## config.mk

```make
export PLATFORM = asap7
export DESIGN_NAME = st_aligner
export DESIGN_NICKNAME = d
export VERILOG_FILES = /design/src/rtl/st_aligner_pkg.sv /design/src/rtl/st_aligner_lane.sv /design/src/rtl/st_aligner.sv
export SDC_FILE = /design/constraint.sdc
export NUM_CORES = 1
export LEC_CHECK = 0
export BUFFER_PORTS_ARGS = -buffer_cell BUFx3_ASAP7_75t_R
export CAP_MARGIN = 20
export CORE_MARGIN = 1
export CORE_UTILIZATION = 35
export CORNER = BC
export CTS_BUF_LIST = BUFx8_ASAP7_75t_R BUFx16f_ASAP7_75t_R
export DETAILED_ROUTE_END_ITERATION = 7
export PLACE_DENSITY = 0.53
export SLEW_MARGIN = 5
export SYNTH_ARGS = -nofsm -noshare
export SYNTH_HDL_FRONTEND = slang
export SYNTH_HIERARCHICAL = 1
export SYNTH_MINIMUM_KEEP_SIZE = 0
export SYNTH_SLANG_ARGS = --single-unit
```

## constraint.sdc

```tcl
# times in ps, capacitances in fF
create_clock -name clk -period 423 [get_ports clk]
set_input_delay 63.45 -clock clk [delete_from_list [all_inputs] [get_ports clk]]
set_output_delay 63.45 -clock clk [all_outputs]
set_load 1 [all_outputs]
```

## src/rtl/st_aligner_pkg.sv

```systemverilog
// Shared store-path definitions: SB/SH/SW funct3 codes, FSM state encoding
// and the funct3 -> byte-mask helper used by both the FSM and the lane generator.
package st_aligner_pkg;

    localparam logic [2:0] F3_SB = 3'b000;
    localparam logic [2:0] F3_SH = 3'b001;
    localparam logic [2:0] F3_SW = 3'b010;

    typedef enum logic [1:0] {
        IDLE  = 2'b00,
        WR_LO = 2'b01,
        WR_HI = 2'b10
    } st_state_e;

    // An all-zero mask marks an illegal funct3.
    function automatic logic [3:0] st_mask(input logic [2:0] funct3);
        case (funct3)
            F3_SB:   return 4'b0001;
            F3_SH:   return 4'b0011;
            F3_SW:   return 4'b1111;
            default: return 4'b0000;
        endcase
    endfunction

endpackage

```

## src/rtl/st_aligner_lane.sv

```systemverilog
// st_lane_gen: positions store data and byte strobes across a 64-bit window
// spanning the addressed word and the word after it.
module st_lane_gen
    import st_aligner_pkg::*;
(
    input  logic [2:0]  funct3,
    input  logic [1:0]  off,
    input  logic [31:0] data,
    output logic [63:0] lane_data,
    output logic [7:0]  lane_strb,
    output logic        illegal
);

    logic [3:0]  mask;
    logic [31:0] data_m;

    // NOTE: every output of a combinational block is assigned on every path,
    // otherwise synthesis infers a latch to hold the old value.
    always_comb begin
        mask      = st_mask(funct3);
        data_m    = data & {{8{mask[3]}}, {8{mask[2]}}, {8{mask[1]}}, {8{mask[0]}}};
        lane_data = {32'b0, data_m} << {off, 3'b000};
        lane_strb = {4'b0000, mask} << off;
        illegal   = (mask == 4'b0000);
    end

endmodule

```

## src/rtl/st_aligner.sv

```systemverilog
// MEM-stage store unit: turns SB/SH/SW into word-aligned strobed writes over a
// valid/ack interface, splitting word-crossing stores when ALLOW_MISALIGNED=1.
module st_aligner
    import st_aligner_pkg::*;
#(
    parameter bit ALLOW_MISALIGNED = 1'b1
) (
    input  logic        clk,
    input  logic        rst,
    input  logic        st_valid,
    input  logic [2:0]  st_funct3,
    input  logic [31:0] st_addr,
    input  logic [31:0] st_data,
    output logic        st_ready,
    output logic        st_done,
    output logic        st_misaligned,
    output logic        st_illegal,
    output logic        stall,
    output logic        mem_req,
    output logic [31:0] mem_addr,
    output logic [31:0] mem_wdata,
    output logic [3:0]  mem_wstrb,
    input  logic        mem_ack
);

    st_state_e   state_q, state_d;
    logic [31:0] addr_q, data_q, word_addr;
    logic [2:0]  funct3_q;
    logic        reject_q, done_q, done_d;
    logic [63:0] lane_data;
    logic [7:0]  lane_strb;
    logic        lane_illegal;
    logic        accept, in_illegal, in_cross, in_reject;
    logic [3:0]  in_mask;

    st_lane_gen u_lane (
        .funct3    (funct3_q),
        .off       (addr_q[1:0]),
        .data      (data_q),
        .lane_data (lane_data),
        .lane_strb (lane_strb),
        .illegal   (lane_illegal)
    );

    // Legality and crossing are decided on the live request so a legal store
    // can raise mem_req the very next cycle.
    assign accept     = st_valid && (state_q == IDLE);
    assign in_mask    = st_mask(st_funct3);
    assign in_illegal = (in_mask == 4'b0000);
    assign in_cross   = ({4'b0000, in_mask} << st_addr[1:0]) > 8'h0F;
    assign in_reject  = in_illegal || (in_cross && !ALLOW_MISALIGNED);

    always_comb begin
        state_d = state_q;
        done_d  = 1'b0;
        case (state_q)
            IDLE:  if (accept && !in_reject) state_d = WR_LO;
            WR_LO: if (mem_ack) begin
                if (lane_strb > 8'h0F) begin
                    state_d = WR_HI;
                end else begin
                    state_d = IDLE;
                    done_d  = 1'b1;
                end
            end
            WR_HI: if (mem_ack) begin
                state_d = IDLE;
                done_d  = 1'b1;
            end
            default: state_d = IDLE;
        endcase
    end

    // NOTE: sequential state uses non-blocking assignments so every register
    // samples pre-edge values regardless of statement order.
    always_ff @(posedge clk) begin
        if (rst) begin
            state_q  <= IDLE;
            addr_q   <= '0;
            data_q   <= '0;
            funct3_q <= '0;
            reject_q <= 1'b0;
            done_q   <= 1'b0;
        end else begin
            state_q  <= state_d;
            reject_q <= accept && in_reject;
            done_q   <= done_d;
            if (accept) begin
                addr_q   <= st_addr;
                data_q   <= st_data;
                funct3_q <= st_funct3;
            end
        end
    end

    assign word_addr = {addr_q[31:2], 2'b00};

    assign st_ready      = (state_q == IDLE);
    assign stall         = st_valid && !st_ready;
    assign st_done       = done_q;
    assign st_illegal    = reject_q && lane_illegal;
    assign st_misaligned = reject_q && !lane_illegal;

    // Write fields come straight from captured registers, so they cannot move
    // while a write waits for its ack; they read zero when no write is open.
    assign mem_req   = (state_q != IDLE);
    assign mem_addr  = !mem_req ? '0 : (state_q == WR_HI) ? word_addr + 32'd4 : word_addr;
    assign mem_wdata = !mem_req ? '0 : (state_q == WR_HI) ? lane_data[63:32] : lane_data[31:0];
    assign mem_wstrb = !mem_req ? '0 : (state_q == WR_HI) ? lane_strb[7:4] : lane_strb[3:0];

endmodule

```

==> key figures, run 1 <==
Final layout
  • Layout Utilization: 41.2%
  • Antenna Cells: 0
  • Commonest cells after routing, fill and taps aside: BUFx3 (149), OA211x2 (72), DFFHQNx1 (71), AO21x1 (69), AND2x2 (61)
  • Nets: 821
  • Share of layout cells above drive strength 1: roughly 48%
  • Filler cell count: 1141
  • Most common cell after layout, fill and taps aside: BUFx3
  • Layout area overhead: 16.5%
  • Final Cell Area: 91.2 um2

Timing
  • Final hold violation count: 0
  • Clock Skew: approximately 2.2 ps
  • Fmax achieved: roughly 2600 MHz
  • Least-Margin Pin Slew: around 150 ps
  • RSZ-0062 raised after global routing: no
  • Final Cycle Share: between 80 and 90%
  • Period minus WS final: approximately 380 ps
  • Slew Limit Fails: 0
  • Setup tns final: 0 ps
  • Slew HR: 53.6%
  • Endpoints failing setup: 0

Power
  • LEAKAGE: ~60 nW
  • Comb power frac: ~28%
  • Net switching power: 0.217 mW
  • Seq pwr share: between 40% and 50%
  • Power Total: 0.707 mW
  • Switching share of power: 30.7%
  • Power share of the clock group: between 30% and 40%
  • Worst vdd ir: 2.02 mV
  • Int Power: just under 0.5 mW
  • P per Cell Area: 7750 nW/um2

Global route
  • Largest net degree at the start of global routing: 56
  • First-pass GRT wire length: approximately 3300 um
  • Vias in the first global route: ~6000
  • GRT Residual Overflow: 0
  • Total global-route track usage: 9.01%

Routing
  • Final WL: 2160 um
  • Avg Vias per Cell: approximately 7.7
  • Drt pass-1 iters: 4
  • Vias after detailed routing: around 6600
  • DR WL M3: approximately 950 um
  • Wire length per cell: ~2.5 um
  • M2 wire length: between 800 and 900 um
  • DR DRC count: 0
  • M4 Routed Length: 250 um
  • 1st-iter DRT viols: 154
  • Routed Antenna Nets: 0

Synth
  • Synth top area share: 26.5%
  • Cell taking the most area after synthesis: DFFHQNx1
  • Seq/Total Area, Yosys: a little over a quarter
  • Largest cells by area after synthesis: DFFHQNx1 (26%), OA211x2 (11%), AO21x1 (7.7%)
  • Mean Syn Cell Area: between 0.1 and 0.15 um2
  • Ys async rst share: 0%
  • Synthesized area: 78.3 um2
  • YS warnings: 33
  • Ys flop type: DFFHQNx1
  • Synth unique cells: 35
  • Post-Syn Instances: between 600 and 700
  • Post-synthesis register bit count: a little over 70

Clocking
  • Worst-path clk slew: 12 ps
  • CTS H-tree depth: 3
  • Clk buf depth: 2
  • CTS Root Cell: BUFx8
  • CTS tree: built
  • Clk sinks: 71
  • Post_cts resized: 0
  • Post-CTS Setup Bufs: 0
  • CTS buffer count: 9
  • Hold buffer count at CTS: 0
  • Insertion delay to the later sink of the worst-skew pair: just over 40 ps

Critical path
  • Buf+Inv Stages, Crit Path: 3
  • CP max FO: 27
  • Crit path DAT: approximately 310 ps
  • Req. time, crit path: 360 ps
  • Slowest stage delay, CP: 85 ps
  • Flop-to-flop setup slack: approximately 120 ps
  • CP Launch Type: flop
  • CP max-delay cell: AND4x1
  • Crit Path Class: reg2out
  • Worst r2r path cells: 8
  • Reg2reg start: funct3_q[0]
  • CP endpoint kind: output port
  • CP top delay family: buffers and inverters
  • Worst path cell trace: INVx1, INVx1, AND4x1, AO211x2, AO22x1, BUFx3
  • CP most frequent cell: INVx1
  • R2r endpoint: state_q[1]

Floorplan
  • Die width: between 15 and 20 um
  • Full die area: between 200 and 300 um2
  • Core Box Area: around 220 um2
  • # IOs: 145
  • Die Span Y: roughly 17 um
  • Num rows: 55
  • Effective utilization at floorplan: a little over a third

Worst hold path
  • Hold Crit Class: in2reg
  • Hold EP: st_done
  • Number of stages on the worst hold path: 2
  • HP Start: mem_ack

Status
  • Run status: completed

Place
  • DP Area: ~89 um2
  • PortBufs: between 100 and 150
  • Final RePlAce weighted congestion: 0.623
  • Post-DP HPWL: 1640 um

Job
  • MaxCap Viol Count: 0
[flip-flops by register name, indices dropped and copies added (netlist names)]
signal    cells
addr_q       32
data_q       32
funct3_q      3
reject_q      1
st_done       1
state_q       2
[worst max-delay path by stage]
stage,depth (start not counted),from,slack [ps],end
detailed placement,6,funct3_q[0],94,mem_wdata[7]
finish,6,funct3_q[0],45,mem_wdata[7]
floorplan,6,addr_q[9],157,mem_addr[24]
global placement,6,funct3_q[0],99,mem_wdata[2]
global route,6,funct3_q[0],35,mem_wdata[7]
CTS,6,funct3_q[0],48,mem_wdata[7]
[cells by family (layout without fill, tap and decap cells)]
group                  after synthesis  count (layout)  share of synthesized area (%)
buffers and inverters              133             221                           11.2
XOR/XNOR                            15              15                           3.07
other                                2              11                          0.112
AO/OA/AOI/OAI                      223             223                           33.4
flip-flops                          71              71                           26.5
AND/OR/NAND/NOR                    214             214                           25.7
[cells in the mapped netlist (all sizes together), types with 12 or more instances]
master,instances
BUF,79
OA211,72
DFFHQN,71
AO21,69
AND2,63
INV,54
AO22,37
AND3,35
NAND2,35
AND4,21
OR4,18
XOR2,15
AO211,14
OR3,14
AND5,12
OA21,12
[worst reg2reg max path: cells and delay by family (launching register included)]
kind                   cells  stage delay (ps)
buffers and inverters      2               75
AND/OR/NAND/NOR            5              173
flip-flops                 1               36
AO/OA/AOI/OAI              1               12
[power by group through the flow]
stage | clock network [mW] | registers (mW) | logic, mW
3_3_place_gp | 0 | 0.303 | 0.197
6_report | 0.213 | 0.296 | 0.198
3_5_place_dp | 0 | 0.303 | 0.197
4_1_cts | 0.217 | 0.296 | 0.198
5_1_grt | 0.225 | 0.297 | 0.207
2_1_floorplan | 0 | 0.300 | 0.163
[area by class of cell]
class                           instances  area [um2]  share of cell area (%)
Clock buffer                           10        1.75                    1.92
Clock inverter                          6       0.423                   0.464
Inverter                               54        2.43                    2.67
Multi-Input combinational cell        452        48.8                    53.5
Sequential cell                        71        20.7                    22.7
Tap cell                              110        3.21                    3.52
Tie cell                               11       0.481                   0.528
Timing Repair Buffer                  151        13.4                    14.7
[routing by layer]
| layer | share of wire [%] | track usage [%] |
|---|---|---|
| M2 | 40 | 21.3 |
| M7 | 0 | 0 |
| M4 | 12 | 4.07 |
| M5 | 4.4 | 2.99 |
| M6 | 0 | 0 |
| M3 | 44 | 16.1 |
[per-stage QoR]
| step | hold WS [ps] | std cells | setup slack (ps) |
|---|---|---|---|
| 2_1_floorplan | 51.4 | 667 | 157 |
| 3_3_place_gp | 52.6 | 848 | 99.1 |
| 3_5_place_dp | 52.8 | 848 | 93.8 |
| 4_1_cts | 34.2 | 864 | 48.5 |
| 5_1_grt | 34.3 | 865 | 35.4 |
| 6_report | 35.9 | 865 | 45.1 |
Note: power is estimated with default switching activity, not from simulation.
==> inputs of run 2 (changes only) <==
--- a/config.mk
+++ b/config.mk
@@ -12,7 +12,7 @@
 export CORNER = BC
 export CTS_BUF_LIST = BUFx8_ASAP7_75t_R BUFx16f_ASAP7_75t_R
 export DETAILED_ROUTE_END_ITERATION = 7
-export PLACE_DENSITY = 0.53
+export PLACE_DENSITY = 0.55
 export SLEW_MARGIN = 5
 export SYNTH_ARGS = -nofsm -noshare
 export SYNTH_HDL_FRONTEND = slang
==> constraint.sdc (replaced) <==
# times in ps, capacitances in fF
create_clock -name clk -period 300 [get_ports clk]
set_input_delay 45 -clock clk [delete_from_list [all_inputs] [get_ports clk]]
set_output_delay 45 -clock clk [all_outputs]
set_load 1 [all_outputs]
==> run 2 against run 1 <==
Routed wire length grew 0.83%. Die area unchanged. Highest routed layer unchanged. Critical endpoint is now mem_addr[30]. Largest power group unchanged. Via count increased by 2.9%.
==> key figures, run 2 (same netlist as run 1, synthesis figures left out) <==
Status
  • Run status: completed

Routing
  • Wire length per cell: roughly 2.5 um
  • M2 wire length: between 800 and 900 um
  • Avg Vias per Cell: around 7.7
  • DR WL M3: between 1000 and 1500 um
  • Drt pass-1 iters: 3
  • Final WL: ~2200 um
  • DR DRC count: 0
  • 1st-iter DRT viols: slightly above 200
  • M4 Routed Length: 233 um
  • Routed Antenna Nets: 0
  • Vias after detailed routing: around 7000

Floorplan
  • Full die area: between 200 and 300 um2
  • Num rows: 55
  • # IOs: between 100 and 150
  • Core Box Area: 221 um2
  • Die Span Y: between 15 and 20 um
  • Effective utilization at floorplan: ~35%
  • Die width: between 15 and 20 um

Clocking
  • Clk sinks: roughly 70
  • CTS Root Cell: BUFx8
  • Worst-path clk slew: ~12 ps
  • Clk buf depth: 2
  • Insertion delay to the later sink of the worst-skew pair: approximately 40 ps
  • Hold buffer count at CTS: 0
  • CTS H-tree depth: 3
  • CTS tree: built
  • CTS buffer count: 9

Critical path
  • Reg2reg start: funct3_q[2]
  • Crit path DAT: about 250 ps
  • CP Launch Type: flop
  • Req. time, crit path: roughly 260 ps
  • R2r endpoint: state_q[1]
  • Worst r2r path cells: 9
  • Crit Path Class: reg2out
  • Flop-to-flop setup slack: between 60 and 70 ps
  • CP max FO: 8
  • CP endpoint kind: output port

Final layout
  • Nets: approximately 850
  • Antenna Cells: 0
  • Most common cell after layout, fill and taps aside: BUFx3
  • Final Cell Area: roughly 94 um2
  • Commonest cells after routing, fill and taps aside: BUFx3 (169), OA211x2 (72), AO21x1 (69), DFFHQNx1 (65), AND2x2 (61)
  • Top Registers: addr_q x32, data_q x32, funct3_q x3
  • Layout Utilization: between 40 and 50%
  • Filler cell count: approximately 1200
  • Share of layout cells above drive strength 1: 50.7%
  • Layout area overhead: 19.6%

Worst hold path
  • HP Start: mem_ack
  • Number of stages on the worst hold path: 2
  • Hold EP: st_done
  • Hold Crit Class: in2reg

Place
  • Post-DP HPWL: around 1600 um
  • DP Area: 89.7 um2
  • Pre-CTS setup slack: 35.8 ps
  • PortBufs: around 140
  • Final RePlAce weighted congestion: ~0.6

Timing
  • Slew HR: approximately three fifths
  • RSZ-0062 raised after global routing: yes
  • Endpoints failing setup: 0
  • Slew Limit Fails: 0
  • Final Cycle Share: between 90% and 100%
  • Least-Margin Pin Slew: ~120 ps
  • Setup slack after layout: just over 5 ps
  • Period minus WS final: about 300 ps
  • Final hold violation count: 0
  • Clock Skew: about 1.9 ps
  • Fmax achieved: roughly 3400 MHz

Global route
  • GRT Residual Overflow: 0
  • Vias in the first global route: 6344
  • First-pass GRT wire length: ~3300 um
  • Largest net degree at the start of global routing: 72
  • Total global-route track usage: just over 9%

Power
  • Power share of the clock group: 30.8%
  • P per Cell Area: roughly 11000 nW/um2
  • LEAKAGE: 62.7 nW
  • Seq pwr share: just over 40%
  • Net switching power: approximately 0.31 mW
  • Worst vdd ir: between 3 and 4 mV
  • Comb power frac: 29.0%
  • Int Power: 0.716 mW
  • Switching share of power: 30.2%

Job
  • MaxCap Viol Count: 0
## run 2: cell count changes in the layout (fill, tap and decap cells not counted), sizes merged
cell | previous run | this run
OR3 | 14 | 15
BUF | 161 | 185
INV | 60 | 59
## run 2: final cells by class
cell class	instances	area [um2]	share of cell area, %
sequential	71	20.8	22.2
timing repair buffer	174	15.5	16.5
inverter	54	2.45	2.62
clock buffer	11	1.92	2.06
clock inverter	5	0.379	0.405
multi-input combinational	453	48.9	52.2
tap	110	3.21	3.43
tie	11	0.481	0.514
## run 2: how the worst max path moves through the flow
stage               start           end  slack [ps]  depth (start not counted)
5_1_grt         addr_q[9]  mem_addr[30]          -2                          6
3_5_place_dp    addr_q[9]  mem_addr[30]          36                          6
4_1_cts        addr_q[11]  mem_addr[30]         0.2                          6
2_1_floorplan   addr_q[9]  mem_addr[24]          52                          6
3_3_place_gp    addr_q[9]  mem_addr[30]          38                          6
6_report        addr_q[9]  mem_addr[30]           5                          6
## run 2: repair_timing
item,CTS,global route
gates cloned,1,0
setup buffers,7,8
resized for setup,5,4
setup endpoints to repair,11,16
pin swaps,4,6
## run 2: stage by stage
stage / hold WS [ps] / power, mW / TNS (ps) / instances
after floorplan: 45.0 / 0.652 / 0 / 667
after global placement: 51.9 / 0.706 / 0 / 857
after detailed placement: 53.8 / 0.708 / 0 / 857
after CTS: 15.5 / 1.02 / 0 / 881
after global routing: 14.6 / 1.06 / -4.04 / 889
final: 17.3 / 1.03 / 0 / 889
## run 2: layer usage
| layer | GRT usage, % | share of wire [%] |
|---|---|---|
| M7 | 0 | 0 |
| M6 | 0 | 0 |
| M5 | 2.59 | 3.9 |
| M4 | 4.14 | 11 |
| M3 | 17.4 | 46 |
| M2 | 20.4 | 39 |
## run 2: power by group through the flow
stage                     logic [mW]  registers, mW  clock network, mW
after floorplan                0.230          0.422                  0
after global placement         0.281          0.426                  0
after detailed placement       0.282          0.426                  0
after CTS                      0.291          0.414              0.320
after global routing           0.310          0.414              0.332
final                          0.297          0.413              0.316
## run 2: critical path, stage by stage, from the launching register on
cell	delay, ps
DFFHQNx2	42
OR4x1	37
OR3x2	37
OR4x1	37
XOR2x2	27
AND2x2	14
BUFx3	12
==> inputs of run 3 (changes only) <==
--- a/config.mk
+++ b/config.mk
@@ -5,6 +5,7 @@
 export SDC_FILE = /design/constraint.sdc
 export NUM_CORES = 1
 export LEC_CHECK = 0
+export ABC_AREA = 1
 export BUFFER_PORTS_ARGS = -buffer_cell BUFx3_ASAP7_75t_R
 export CAP_MARGIN = 20
 export CORE_MARGIN = 1
==> run 3 against run 2 <==
Utilization decreased by 0.68 points. Flip-flop and latch count unchanged. Setup slack improved by 8.1 ps. Routed wire length increased by 0.60%. Combinational power increased by 12%. Clock skew increased by 0.46 ps. Critical path depth increased by 3. Sequential share of layout area decreased by 2.0 points. Final cell count increased by 16%. Design area increased by 9.4%. Synthesized cell count increased by 20%. Via count decreased by 0.38%. Highest routed layer unchanged.
==> key figures, run 3 <==
Final layout
  • Final Cell Area: a little over 100 um2
  • Top Registers: addr_q x32, data_q x32, funct3_q x3
  • Filler cell count: ~1300
  • Most common cell after layout, fill and taps aside: BUFx3
  • Commonest cells after routing, fill and taps aside: BUFx3 (156), OA21x2 (143), INVx1 (120), NOR2x1 (100), DFFHQNx1 (71)
  • Flip-flop and latch area: roughly 21 um2
  • Layout area overhead: 18.0%
  • Antenna Cells: 0
  • Multi-input logic area: between 50 and 60 um2
  • Share of layout cells above drive strength 1: a little over two fifths
  • Nets: 982

Critical path
  • Buf+Inv Stages, Crit Path: 3
  • CP Depth: 9
  • CP max FO: 6
  • CP endpoint kind: output port
  • CP max-delay cell: DFFHQNx1
  • Worst r2r path cells: 10
  • Req. time, crit path: around 260 ps
  • Crit path DAT: roughly 240 ps
  • CP Launch Type: flop
  • Worst path cell trace: INVx1, NOR2x1, NAND3x2, BUFx3, NOR2x1, OAI21x1, OAI21x1, AO22x1, BUFx3
  • Flop-to-flop setup slack: about 66 ps
  • Slowest stage delay, CP: 34 ps
  • Crit Path Class: reg2out
  • CP top delay family: simple AND/OR/NAND/NOR gates

Clocking
  • Clk sinks: about 70
  • CTS Root Cell: BUFx8
  • Worst-path clk slew: ~16 ps
  • CTS tree: built
  • CTS buffer count: 9
  • Hold buffer count at CTS: 0
  • Insertion delay to the later sink of the worst-skew pair: 41 ps
  • Clk buf depth: 2
  • CTS H-tree depth: 3

Power
  • LEAKAGE: roughly 65 nW
  • Power Total: 1.07 mW
  • Worst vdd ir: between 3 and 4 mV
  • P per Cell Area: 10400 nW/um2

Synth
  • Largest cells by area after synthesis: DFFHQNx1 (24%), OA21x2 (17%), NOR2x1 (10%)
  • Seq/Total Area, Yosys: 23.9%
  • Synth top area share: 23.9%
  • YS warnings: 33
  • Ys async rst share: 0%
  • Cell with the most instances after synthesis: OA21x2
  • Most frequent cells after synthesis: OA21x2 (143), INVx1 (120), NOR2x1 (101)
  • Mean Syn Cell Area: ~0.11 um2
  • Synthesized area: a little under 90 um2
  • Post-synthesis register bit count: between 70 and 80
  • Cell taking the most area after synthesis: DFFHQNx1
  • Post-Syn Instances: about 790
  • Synth unique cells: 34
  • Ys flop type: DFFHQNx1

Timing
  • Final Cycle Share: between 90% and 100%
  • Setup slack after layout: between 10 and 15 ps
  • RSZ-0062 raised after global routing: no
  • Slew Limit Fails: 0
  • Setup tns final: 0 ps
  • Endpoints failing setup: 0
  • Final hold violation count: 0
  • Fmax achieved: ~3500 MHz
  • Clock Skew: between 2 and 2.5 ps
  • Slew HR: roughly 64%
  • Least-Margin Pin Slew: 117 ps
  • Period minus WS final: ~290 ps
  • Fin Hold WS: 14.5 ps

Routing
  • Avg Vias per Cell: approximately 6.6
  • Wire length per cell: about 2.1 um
  • DR DRC count: 0
  • Vias after detailed routing: 6802
  • Drt pass-1 iters: 4
  • Final WL: 2190 um
  • Routed Antenna Nets: 0
  • 1st-iter DRT viols: 86

Place
  • DP Area: approximately 100 um2
  • PortBufs: about 140
  • Final RePlAce weighted congestion: between 0.5 and 0.6
  • Pre-CTS setup slack: around 33 ps
  • Post-DP HPWL: roughly 1700 um

Floorplan
  • Effective utilization at floorplan: 35.3%
  • Num rows: 58
  • Die Span Y: 17.7 um
  • # IOs: 145
  • Core Box Area: around 250 um2
  • Full die area: roughly 310 um2
  • Die width: roughly 18 um

Job
  • MaxCap Viol Count: 0

Global route
  • Vias in the first global route: 6300
  • First-pass GRT wire length: approximately 3300 um
  • Largest net degree at the start of global routing: 65
  • Total global-route track usage: about 8.4%
  • GRT Residual Overflow: 0

Worst hold path
  • Number of stages on the worst hold path: 2
  • Hold Crit Class: in2reg

Status
  • Run status: completed
==> run 3: cell type report <==
cell class	count	share of cell area [%]
Tap cell	116	3.30
Multi-Input combinational cell	532	54.5
Clock buffer	10	1.85
Clock inverter	5	0.285
Inverter	126	5.52
Tie cell	11	0.470
Timing Repair Buffer	160	13.9
Sequential cell	71	20.2
==> run 3: cells by family (layout without fill, tap and decap cells) <==
logic type      count (synthesis)  in the layout  share of synthesized area, %
flops                          71             71                          23.9
simple gates                  259            259                          29.3
xor+xnor                        6              6                          1.14
other cells                     2             11                         0.101
buf+inv                       183            301                          11.8
compound gates                267            267                          33.7
==> run 3: repair_timing <==
| item | in CTS | in global routing |
|---|---|---|
| gates resized for setup | 0 | 6 |
| pin swaps | 1 | 2 |
| endpoints found under the setup margin | 34 | 32 |
| setup buffers | 2 | 2 |
==> run 3: final timing paths <==
check / startpoint / endpoint
worst max-delay path: funct3_q[0] / mem_wdata[31]
worst max register to register: funct3_q[0] / st_done
worst min-delay path: st_addr[14] / addr_q[14]
worst min register to register: addr_q[28] / addr_q[28]
==> run 3: worst reg2reg max path, stage by stage, from the launching register on <==
cell and delay, ps:
DFFHQNx1 34, INVx1 19, NOR2x1 25, NAND3x2 24, NOR2x2 28, INVx1 18
OAI21x1 12, INVx1 9, AND3x1 23, AO21x1 15, AND3x1 19
==> run 3: per-layer routing <==
| metal | up-vias | global-route usage, % | wire length (um) |
|---|---|---|---|
| M1 | 2768 | - | - |
| M2 | 3653 | 19.8 | 942 |
| M3 | 293 | 15.7 | 999 |
| M4 | 88 | 3.00 | 164 |
| M5 | 0 | 2.68 | 88 |
| M6 | 0 | 0 | 0 |
| M7 | - | 0 | 0 |
==> run 3: power by group <==
part	internal (mW)	total [mW]	switching, mW
logic	0.151	0.334	0.182
clock network	0.171	0.312	0.141
registers	0.397	0.422	0.0250
total	0.719	1.07	0.348
==> run 3: per-stage QoR <==
stage          utilization [%]  instances
6_report                  41.6       1031
5_1_grt                   41.6       1031
4_1_cts                   41.5       1029
3_5_place_dp              40.5       1012
3_3_place_gp              40.5       1012
2_1_floorplan                -        797
